===== src/rtl/dm_copy_engine.sv =====
// dm_copy_engine: byte-sequential memory-to-memory copy engine.
// Each byte takes one READ cycle and one WRITE cycle against a single-port
// data memory with combinational read data. Optional feature macro:
// DM_COPY_CHECKSUM_EN enables a running modulo-2^DATA_W sum of copied bytes;
// without it the checksum port is tied to zero.
module dm_copy_engine #(
   parameter int ADDR_W = 8,
   parameter int DATA_W = 8
) (
   input  logic              clk,
   input  logic              rst,
   input  logic              start,
   input  logic [ADDR_W-1:0] src,
   input  logic [ADDR_W-1:0] dst,
   input  logic [ADDR_W-1:0] len,
   output logic              busy,
   output logic              done,
   output logic [ADDR_W-1:0] Address,
   output logic [DATA_W-1:0] writeData,
   output logic              readMem,
   output logic              writeMem,
   input  logic [DATA_W-1:0] readData,
   output logic [DATA_W-1:0] checksum
);

   typedef enum logic [1:0] {IDLE, READ, WRITE, DONE} state_t;

   typedef struct packed {
      logic              rd;
      logic              wr;
      logic [ADDR_W-1:0] addr;
      logic [DATA_W-1:0] wdata;
   } mem_req_t;

   state_t            state, state_nx;
   mem_req_t          req;
   logic [ADDR_W-1:0] src_ptr, dst_ptr, remaining;
   logic [DATA_W-1:0] byte_q;
   logic              accept;

   // a start only counts while idle; busy-time pulses are dropped
   assign accept = (state == IDLE) && start;

   // state register, reset wins over everything
   always_ff @(posedge clk) begin
      if (rst) state <= IDLE;
      else     state <= state_nx;
   end

   // next-state: two cycles per byte, a zero-length start goes straight to DONE
   always_comb begin
      state_nx = state;
      case (state)
         IDLE:    if (start) state_nx = (len != '0) ? READ : DONE;
         READ:    state_nx = WRITE;
         WRITE:   state_nx = (remaining == ADDR_W'(1)) ? DONE : READ;
         DONE:    state_nx = IDLE;
         default: state_nx = IDLE;
      endcase
   end

   // memory request: strobes only in READ/WRITE, bus parked at zero otherwise
   always_comb begin
      req = '0;
      case (state)
         READ: begin
            req.rd   = 1'b1;
            req.addr = src_ptr;
         end
         WRITE: begin
            req.wr    = 1'b1;
            req.addr  = dst_ptr;
            req.wdata = byte_q;
         end
         default: req = '0;
      endcase
   end

   assign readMem   = req.rd;
   assign writeMem  = req.wr;
   assign Address   = req.addr;
   assign writeData = req.wdata;
   assign busy      = (state != IDLE);
   assign done      = (state == DONE);

   // operand latch, byte capture and pointer advance (pointers wrap naturally)
   always_ff @(posedge clk) begin
      if (rst) begin
         src_ptr   <= '0;
         dst_ptr   <= '0;
         remaining <= '0;
         byte_q    <= '0;
      end else begin
         case (state)
            IDLE: if (accept) begin
               src_ptr   <= src;
               dst_ptr   <= dst;
               remaining <= len;
            end
            READ: byte_q <= readData;
            WRITE: begin
               src_ptr   <= src_ptr + 1'b1;
               dst_ptr   <= dst_ptr + 1'b1;
               remaining <= remaining - 1'b1;
            end
            default: ;
         endcase
      end
   end

`ifdef DM_COPY_CHECKSUM_EN
   logic [DATA_W-1:0] csum;

   // running sum of written bytes, cleared by an accepted start, held after done
   always_ff @(posedge clk) begin
      if (rst)                  csum <= '0;
      else if (accept)          csum <= '0;
      else if (state == WRITE)  csum <= csum + byte_q;
   end

   assign checksum = csum;
`else
   assign checksum = '0;
`endif

endmodule


===== config.mk =====
export PLATFORM = ihp-sg13g2
export DESIGN_NAME = dm_copy_engine
export DESIGN_NICKNAME = d
export VERILOG_FILES = /design/src/rtl/dm_copy_engine.sv
export SDC_FILE = /design/constraint.sdc
export NUM_CORES = 1
export LEC_CHECK = 0
export BUFFER_PORTS_ARGS = -buffer_cell sg13g2_buf_2
export CORE_ASPECT_RATIO = 0.8
export CORE_MARGIN = 30
export CORE_UTILIZATION = 54
export DETAILED_ROUTE_END_ITERATION = 10
export PLACE_DENSITY = 0.94
export SKIP_CTS_REPAIR_TIMING = 1
export SYNTH_ARGS = -nofsm -noshare
export SYNTH_HDL_FRONTEND = slang
export SYNTH_SLANG_ARGS = --single-unit

===== constraint.sdc =====
create_clock -name clk -period 1.3 [get_ports clk]
set_clock_uncertainty 0.15 [all_clocks]
set_input_delay 0.13 -clock clk [delete_from_list [all_inputs] [get_ports clk]]
set_output_delay 0.13 -clock clk [all_outputs]
set_load 0.03 [all_outputs]

* Word level (Yosys, flattened, before mapping)
Index checks and enable logic that the tools add are counted.
Storage, ports and cells: input port bits 35, word-level logic and storage cells 34, flip-flop bits (word level) 34, output and inout bits 28
Cells by class: reduce and logical (&&, ||, !) cells 6, multiplexer cells 14, equality and inequality tests 6, add/sub/neg operators 3
Operators with widths (number):
- case mux 8 bit (2 select lines) | 4
- 2-to-1 mux 8 bit | 4
- adder 8 x 1 -> 8 bit, second input constant | 2
- == test 8 x 1 -> 1 bit, second input constant | 1
- case mux 2 bit (4 select lines) | 1
- nonzero test 8 bit | 1
- subtractor 8 x 1 -> 8 bit, second input constant | 1
- 2-to-1 mux 2 bit | 3
- == test 2 bit, second input constant | 2
- inequality test 2 bit, second input constant | 2
- nonzero test 2 bit | 2
- == test 2 x 1 -> 1 bit, second input constant | 1
- logical NOT 2 bit | 1
- 2-to-1 mux 1 bit | 2
- AND reduction 2 bit | 1
- logical AND 1 bit | 1

* Logic depth before layout (Yosys ltp)
Gate-level depths: netlist (run 1).
word-level depth 4, gate-level depth with buffers 7, mapped depth without buffers 5

* Worst setup path before layout (run 1)
OpenSTA, ideal clock, no wires.
kind reg-to-output, start register state[1], end output port Address[0], cell stages (with the launch flop) 7, data required time 1020 ps, setup slack 138 ps, buffers on the path 2, data arrival time 882 ps, cell sequence dfrbpq_1 nand2b_1 buf_2 inv_1 buf_2 a22oi_1 inv_1
On the way: cells in the longest elaborated chain, start to end 2, elaborated cells on any way between the ends 3, those cells by class eq/ne: 2; mux: 1
RTL lines:
- start, declared | line 35 | state_t state, state_nx;
- start signal, assigned | line 47 | else state <= state_nx;
- == test 2 bit / == test 2 x 1 -> 1 bit (equally long branches) | line 65 | case (state)
- case mux 8 bit (2 select lines) (*) | line 65
- end, declared | line 18 | output logic [ADDR_W-1:0] Address,
Every way passes the cells marked *; elsewhere a longest branch is shown, timed or not.

* Final worst setup path (run 1)
start register state[1], end output port Address[2]
The elaborated chain is that of the path after synthesis.

==> reports/qor.csv, run 1 <==
metric,value,unit
final antenna-violating net count,0,
DRT iter0 DRCs,203,
Sw Share,0.225,
Layout area overhead,44.0,%
final setup fails,13,
port bufs,54,
dpl hpwl,7.87,mm
Seq pwr share,0.609,
antenna violations before repair,0,
"Arr. time, crit path",1.14,ns
clk slew on worst S/H paths,0.04,ns
Hold Path Class,in2reg,
Placed Instances,373,
Layout Utilization,0.818,
CTS H-tree depth,3,
Clock power frac,0.209,
Slew Limit Headroom,0.900,
Row Count,19,
crit-path max cell delay,0.24,ns
Starting Density,0.568,
Setup crit end kind,primary output,
Top delay family on crit path,buffers and inverters,
final WL,11.8,mm
final worst path period share,1.09,
kind of critical path,reg2out,
Netlist cell types,30,
maximum clock rate,704,MHz
worst setup margin,-0.121,ns
Post-synth top flop,dfrbpq_1,
reg2reg setup slack,-0.04,ns
cells after synthesis,270,
DRT Pass-1 Iters,4,
core area,0.00669,sq mm
NetSw,0.579,mW
Total GRT Usage,0.0645,
unrepaired setup endpoints after global routing,yes,
worst path cell trace,nand2b_1 > inv_2 > buf_8 > buf_2 > a22oi_1 > inv_1 > buf_8,
worst-path maximum fanout,8,
CTS tree,done,
failing checks,setup timing,
slowest CP cell,dfrbpq_2,
PwrDens,470,mW/mm^2
Yosys reg bits,34,
synth warn,1,
Final nets,449,
Max rail drop VDD,6.87,mV
CP most frequent cell,buf_8,
Antenna diodes,0,
grt total ovfl,0,
Via-to-Cell Ratio,6.17,
clock sink count,34,
fill count,238,
cts bufs inserted,9,
max-fanout violation count,0,
fin crit period,1.42,ns
Max Cap Viol,0,
Slew Limit Fails,0,
largest net degree at the start of global routing,9,
Lkg Pwr,127,nW
fraction of layout cells with a size suffix above 1,0.199,
clock root cell,buf_4,
first-pass GRT wire length,14.9,mm
final cell count without fillers,418,
TAP cells,0,
die width,154,um
routability cong.,0.518,
Final Hold Vio Count,0,
buffer depth of the longest clock path,2,
Startpoint Class,register,
Via Count,2579,
worst-skew pair later-pin latency,0.23,ns
IO Pins,63,
Die Ht,135,um
total die area,0.0208,sq mm
DR WL/cell,28.3,um
required time of the critical path,1.02,ns
Cell Int Power,1.99,mW
drt drc,0,
Syn Area/Cell,14.1,sq um
status,finished with violations,
Comb pwr share,0.182,
Worst-Margin Slew,0.252,ns
Post-Synthesis Cell Area,0.00380,sq mm
"Seq/Total Area, Yosys",0.438,
vias in the first global route,2295,
Critical path buffers and inverters,5,
-- cell usage in the layout (no fill, tap or decap), types with 3 or more instances in the layout --
cell type	synthesis	routed
tiehi	1	34
inv_1	19	23
nand4_1	6	6
nand3_1	7	7
nor2b_1	3	3
dfrbpq_1	34	32
nand2_1	27	27
nor2_1	23	23
xor2_1	3	3
nor4_1	5	4
nand2b_1	8	8
tielo	1	8
buf_2	9	49
a21oi_1	22	22
buf_1	14	30
buf_4	1	10
a221oi_1	13	13
buf_8	0	16
nor3_1	14	14
o21ai_1	22	22
and2_1	15	15
a22oi_1	11	11
dlygate4sd3_1	0	21
-- per-stage QoR --
step	cell area (sq um)	TNS (ns)	setup slack, ns	hold WS [ns]	power [mW]
after floorplan	4090	0	0.138	0.0858	1.80
after global placement	4650	0	0.111	0.135	1.93
after detailed placement	4650	0	0.0291	0.139	1.94
after CTS	4810	-1.79	-0.152	-0.0923	2.47
final	5470	-0.525	-0.121	0.0243	2.57
after global routing	5470	-1.48	-0.184	0.00850	2.67
-- area by class of cell --
class / count / area, sq um / share of cell area
Sequential cell: 34 / 1670 / 0.305
Clock buffer: 9 / 131 / 0.0239
Multi-Input combinational cell: 191 / 1830 / 0.334
Timing Repair Buffer: 117 / 1400 / 0.255
Clock inverter: 6 / 32.7 / 0.00597
Tie cell: 42 / 305 / 0.0557
Inverter: 19 / 107 / 0.0196
-- per-layer routing --
layer   vias up  wire length, um  global-route usage  share of wire
Metal3      167             4670               0.103           0.39
Metal2     1188             6100               0.161           0.52
Metal4        6             1050             0.00156          0.088
Metal5        -               29                   0         0.0024
Metal1     1218                -                   -              -
-- worst register-to-register path, stage by stage, from the launching register on --
cell and delay (ns):
dfrbpq_2 0.24, buf_2 0.13, nor2_1 0.07, nor2_1 0.13, buf_1 0.20, nand2_1 0.11, a221oi_1 0.17
-- cells by family (layout without fill, tap and decap cells) --
family	after synthesis	in the layout	synth area share
compound gates	69	69	0.190
xor+xnor	3	3	0.0115
buf+inv	43	151	0.0793
flops	34	34	0.438
mux	1	1	0.00478
other cells	2	42	0.00382
simple gates	118	118	0.273
-- flip-flops by register name, indices dropped and copies added, names as in the netlist --
| name | flops |
|---|---|
| remaining | 8 |
| dst_ptr | 8 |
| byte_q | 8 |
| src_ptr | 8 |
| state | 2 |
-- power groups by stage --
stage / sequential, mW / combinational, mW / clock (mW)
finish: 1.57 / 0.468 / 0.537
global route: 1.57 / 0.506 / 0.590
CTS: 1.56 / 0.364 / 0.546
detailed placement: 1.58 / 0.362 / 0
global placement: 1.57 / 0.351 / 0
floorplan: 1.57 / 0.237 / 0
-- final timing paths --
kind | cells after the start | start | to
hold / removal | 4 | src[1] | src_ptr[1]
setup / recovery | 7 | state[1] | Address[2]
hold reg to reg | 2 | byte_q[6] | byte_q[6]
setup reg to reg | 6 | state[1] | dst_ptr[0]
-- synth_stat cells, types with 5 or more instances --
master | count | share of area
dfrbpq_1 | 34 | 0.44
nand2_1 | 27 | 0.052
nor2_1 | 23 | 0.044
a21oi_1 | 22 | 0.053
o21ai_1 | 22 | 0.053
inv_1 | 19 | 0.027
and2_1 | 15 | 0.036
buf_1 | 14 | 0.027
nor3_1 | 14 | 0.033
a221oi_1 | 13 | 0.050
a22oi_1 | 11 | 0.031
buf_2 | 9 | 0.021
nand2b_1 | 8 | 0.019
nand3_1 | 7 | 0.017
nand4_1 | 6 | 0.017
nor4_1 | 5 | 0.014
(Power assumes the default switching activity.)
==> inputs of run 2 (changes only) <==
--- a/config.mk
+++ b/config.mk
@@ -5,7 +5,7 @@
 export SDC_FILE = /design/constraint.sdc
 export NUM_CORES = 1
 export LEC_CHECK = 0
-export BUFFER_PORTS_ARGS = -buffer_cell sg13g2_buf_2
+export BUFFER_PORTS_ARGS = -buffer_cell sg13g2_buf_4
 export CORE_ASPECT_RATIO = 0.8
 export CORE_MARGIN = 30
 export CORE_UTILIZATION = 54
==> reports/qor.csv, run 2 (synthesis gave the netlist of run 1 again) <==
metric,value,unit,change
WL Metal2,6.07,mm,was 6.10 mm
vias in the first global route,2243,,was 2295
TAP cells,0,,unchanged
largest net degree at the start of global routing,9,,unchanged
worst-path maximum fanout,7,,was 8
final antenna-violating net count,0,,unchanged
Antenna diodes,0,,unchanged
required time of the critical path,1.24,ns,was 1.02 ns
status,"finished, final reports clean",,was finished with violations
Fin Setup TNS,0,ns,was -0.525 ns
"Arr. time, crit path",1.23,ns,was 1.14 ns
Row Count,19,,unchanged
"commonest non-fill, non-tap cells in the layout","buf_4, tiehi, buf_1",,"was buf_2, tiehi, dfrbpq_1"
WHS Path Cells,3,,was 4
grt total ovfl,0,,unchanged
die width,154,um,unchanged
Total GRT Usage,0.0635,,was 0.0645
Die Ht,135,um,unchanged
sequential cell area,0.00167,sq mm,unchanged
Worst-Margin Slew,0.223,ns,was 0.252 ns
Via Count,2476,,was 2579
max-fanout violation count,0,,unchanged
Layout area overhead,48.2,%,was 44.0%
fill count,233,,was 238
Worst Min Path Start,src[3],,was src[1]
final worst path period share,0.994,,was 1.09
Final nets,446,,was 449
Final Hold Vio Count,0,,unchanged
Starting Density,0.568,,unchanged
worst r2r src,state[0],,was state[1]
buffer depth of the longest clock path,2,,unchanged
Setup crit end kind,register,,was primary output
Metal4 WL post-DR,590,um,was 1.05 mm
cts bufs inserted,9,,unchanged
Reg2Reg Depth,6,,unchanged
Final Hold Slack,0.00206,ns,was 0.0243 ns
routability cong.,0.517,,was 0.518
Hold Path Class,in2reg,,unchanged
Max rail drop VDD,3.86,mV,was 6.87 mV
fraction of layout cells with a size suffix above 1,0.190,,was 0.199
clk slew on worst S/H paths,0.04,ns,about the same
Placed Instances,376,,was 373
final cell count without fillers,415,,was 418
post-route cell area,0.00563,sq mm,was 0.00547 sq mm
placed cell area,0.00495,sq mm,was 0.00465 sq mm
total power,2.57,mW,about the same
kind of critical path,reg2reg,,was reg2out
DR top layer,Metal5,,unchanged
Multi-input gate area,0.00183,sq mm,about the same
Lkg Pwr,118,nW,was 127 nW
fin crit period,1.29,ns,was 1.42 ns
IO Pins,63,,unchanged
dpl hpwl,7.92,mm,was 7.87 mm
antenna violations before repair,0,,unchanged
"most common cell after layout, fill and taps aside",buf_4,,was buf_2
core area,0.00669,sq mm,unchanged
first-pass GRT wire length,14.6,mm,was 14.9 mm
Slew Limit Headroom,0.911,,was 0.900
total die area,0.0208,sq mm,unchanged
unrepaired setup endpoints after global routing,yes,,unchanged
Via-to-Cell Ratio,5.97,,was 6.17
clock sink count,34,,unchanged
DR WL/cell,27.0,um,was 28.3 um
clock root cell,buf_4,,unchanged
maximum clock rate,774,MHz,was 704 MHz
CTS H-tree depth,3,,unchanged
DRT Pass-1 Iters,4,,unchanged
final WL,11.2,mm,was 11.8 mm
drt drc,0,,unchanged
worst-skew pair later-pin latency,0.23,ns,about the same
Startpoint Class,register,,unchanged
reg2reg setup slack,0.008,ns,was -0.04 ns
DRT iter0 DRCs,237,,was 203
port bufs,54,,unchanged
CTS tree,done,,unchanged
PwrDens,457,mW/mm^2,was 470 mW/mm^2
Metal3 wire length,4.52,mm,was 4.67 mm
Slew Limit Fails,0,,unchanged
Max Cap Viol,0,,unchanged
Worst Hold Endpoint,src_ptr[3],,was src_ptr[1]
R2R Path End,src_ptr[6],,was dst_ptr[0]
final setup fails,0,,was 13
run 2: per-stage QoR:
stage                     worst slack, ns   util
after floorplan                     0.138      -
after global placement              0.133  0.740
after detailed placement           0.0697  0.740
after CTS                          -0.134  0.765
after global routing              -0.0967  0.842
final                             0.00826  0.842
run 2: worst max path at each step:
| stage | start | end | slack [ns] | depth (start not counted) |
|---|---|---|---|---|
| after detailed placement | state[1] | remaining[4] | 0.07 | 7 |
| after floorplan | state[1] | Address[0] | 0.14 | 6 |
| after global routing | state[0] | src_ptr[6] | -0.1 | 6 |
| after global placement | state[0] | remaining[5] | 0.13 | 6 |
| after CTS | state[1] | writeData[7] | -0.13 | 6 |
| final | state[0] | src_ptr[6] | 0.008 | 6 |
run 2: metal layers:
metal	track usage	vias to the layer above
Metal5	0	-
Metal4	0.00111	5
Metal3	0.0993	115
Metal2	0.161	1143
Metal1	-	1213
run 2: final cells by class:
cell class / count / area share
repair buffers: 114 / 0.275
multi-input cells: 191 / 0.326
clock buffers: 9 / 0.0232
inverters: 19 / 0.0197
clock inverters: 6 / 0.00580
tie cells: 42 / 0.0541
flip-flops and latches: 34 / 0.296
run 2: worst max-delay path, stage by stage (launching register included):
cell	delay, ns
dfrbpq_2	0.22
nand2b_2	0.12
buf_1	0.08
buf_1	0.14
nor3_1	0.09
a221oi_1	0.18
nor2b_1	0.17
run 2: report_power, final:
part / internal [mW] / switching, mW
Sequential: 1.51 / 0.0519
Clock: 0.267 / 0.269
Combinational: 0.225 / 0.248
Total: 2.01 / 0.568
==> inputs of run 3 (changes only) <==
--- a/config.mk
+++ b/config.mk
@@ -5,10 +5,12 @@
 export SDC_FILE = /design/constraint.sdc
 export NUM_CORES = 1
 export LEC_CHECK = 0
+export ABC_CLOCK_PERIOD_IN_PS = 1300
 export BUFFER_PORTS_ARGS = -buffer_cell sg13g2_buf_4
 export CORE_ASPECT_RATIO = 0.8
 export CORE_MARGIN = 30
 export CORE_UTILIZATION = 54
+export CTS_BUF_LIST = sg13g2_buf_16
 export DETAILED_ROUTE_END_ITERATION = 10
 export PLACE_DENSITY = 0.94
 export SKIP_CTS_REPAIR_TIMING = 1
==> reports/qor.csv, run 3 (synthesis gave the netlist of run 1 again) <==
metric,value,unit,change
status,finished with violations,,"was finished, final reports clean"
failing checks,hold timing,,
total die area,0.0208,sq mm,unchanged
routability cong.,0.517,,unchanged
antenna violations before repair,0,,unchanged
Hold Path Class,in2reg,,unchanged
reg2reg setup slack,0.08,ns,was 0.008 ns
"Arr. time, crit path",0.95,ns,was 1.23 ns
drt drc,0,,unchanged
Antenna diodes,0,,unchanged
fill count,250,,was 233
clock root cell,buf_16,,was buf_4
clock sink count,34,,unchanged
"commonest non-fill, non-tap cells in the layout","buf_4, tiehi, dfrbpq_1",,"was buf_4, tiehi, buf_1"
fraction of layout cells with a size suffix above 1,0.197,,was 0.190
required time of the critical path,1.02,ns,was 1.24 ns
crit-path max cell delay,0.21,ns,was 0.22 ns
TAP cells,0,,unchanged
Placed Instances,376,,unchanged
DRT iter0 DRCs,176,,was 237
final WL,10.2,mm,was 11.2 mm
final antenna-violating net count,0,,unchanged
Slew Limit Fails,0,,unchanged
Startpoint Class,register,,unchanged
worst-skew pair later-pin latency,0.16,ns,was 0.23 ns
Metal3 wire length,4.37,mm,was 4.52 mm
Lkg Pwr,123,nW,was 118 nW
Via Count,2314,,was 2476
vias in the first global route,2297,,was 2243
port bufs,54,,unchanged
maximum clock rate,814,MHz,was 774 MHz
grt total ovfl,0,,unchanged
Metal4 WL post-DR,468,um,was 590 um
IO Pins,63,,unchanged
dpl hpwl,7.92,mm,unchanged
Total GRT Usage,0.0654,,was 0.0635
largest net degree at the start of global routing,9,,unchanged
fin crit period,1.23,ns,was 1.29 ns
Max rail drop VDD,4.29,mV,was 3.86 mV
slowest CP cell,dfrbpq_2,,unchanged
Slew Limit Headroom,0.895,,was 0.911
Worst-Margin Slew,0.264,ns,was 0.223 ns
Fin Setup TNS,0,ns,unchanged
worst path cell trace,nand2b_2 > inv_2 > buf_8 > buf_2 > and2_1 > buf_4,,was nand2b_2 > buf_1 > buf_1 > nor3_1 > a221oi_1 > nor2b_1
dpl ws,0.0697,ns,unchanged
buffer depth of the longest clock path,2,,unchanged
core area,0.00669,sq mm,unchanged
kind of critical path,reg2out,,was reg2reg
Final Hold Slack,-0.0122,ns,was 0.00206 ns
die width,154,um,unchanged
Starting Density,0.568,,unchanged
Setup crit end kind,primary output,,was register
max-fanout violation count,0,,unchanged
final worst path period share,0.946,,was 0.994
Max Cap Viol,0,,unchanged
WL Metal2,5.34,mm,was 6.07 mm
CTS H-tree depth,3,,unchanged
final cell count without fillers,396,,was 415
clk slew on worst S/H paths,0.02,ns,was 0.04 ns
Die Ht,135,um,unchanged
Final nets,427,,was 446
cts bufs inserted,9,,unchanged
PwrDens,617,mW/mm^2,was 457 mW/mm^2
final setup fails,0,,unchanged
worst setup margin,0.0708,ns,was 0.00826 ns
Via-to-Cell Ratio,5.84,,was 5.97
worst-path maximum fanout,7,,unchanged
DRT Pass-1 Iters,4,,unchanged
CTS tree,done,,unchanged
Row Count,19,,unchanged
Layout area overhead,44.8,%,was 48.2%
DR WL/cell,25.8,um,was 27.0 um
unrepaired setup endpoints after global routing,no,,was yes
Final Hold Vio Count,2,,was 0
first-pass GRT wire length,15.1,mm,was 14.6 mm
"most common cell after layout, fill and taps aside",buf_4,,unchanged
-- run 3: cell type report --
cell class / count / area [sq um] / share of cell area
Timing Repair Buffer: 95 / 1160 / 0.210
Clock buffer: 9 / 408 / 0.0742
Multi-Input combinational cell: 191 / 1820 / 0.331
Sequential cell: 34 / 1670 / 0.303
Clock inverter: 6 / 32.7 / 0.00594
Inverter: 19 / 105 / 0.0191
Tie cell: 42 / 305 / 0.0554
-- run 3: critical path, delay by kind of cell, from the launching register on --
family,cells,cell delay (ns)
buffers and inverters,4,0.35
DFF,1,0.21
and+or+nand+nor,2,0.23
-- run 3: power by group --
part	switching (mW)	internal, mW
clock	0.384	1.02
sequential	0.0505	1.52
combinational	0.233	0.188
-- run 3: path summary, 6_finish.rpt --
| kind | startpoint | endpoint | depth (start not counted) |
|---|---|---|---|
| setup / recovery | state[0] | writeData[7] | 6 |
| hold / removal | readData[2] | byte_q[2] | 3 |
| setup reg to reg | state[0] | dst_ptr[6] | 5 |
| hold reg to reg | byte_q[6] | byte_q[6] | 2 |
-- run 3: metrics by stage --
stage           util  total power [mW]  hold slack, ns  instance area (sq um)
3_3_place_gp   0.740              1.95           0.124                   4950
4_1_cts        0.806              3.37         -0.0488                   5390
6_report       0.823              3.39         -0.0122                   5500
5_1_grt        0.823              3.48         0.00218                   5500
2_1_floorplan      -              1.80          0.0858                   4090
3_5_place_dp   0.740              1.97           0.125                   4950
-- run 3: metal layers --
metal,track usage,vias up,part of all wire
Metal1,-,1170,-
Metal2,0.169,1043,0.52
Metal3,0.100,99,0.43
Metal4,0.000890,2,0.046
Metal5,0,-,0.0027
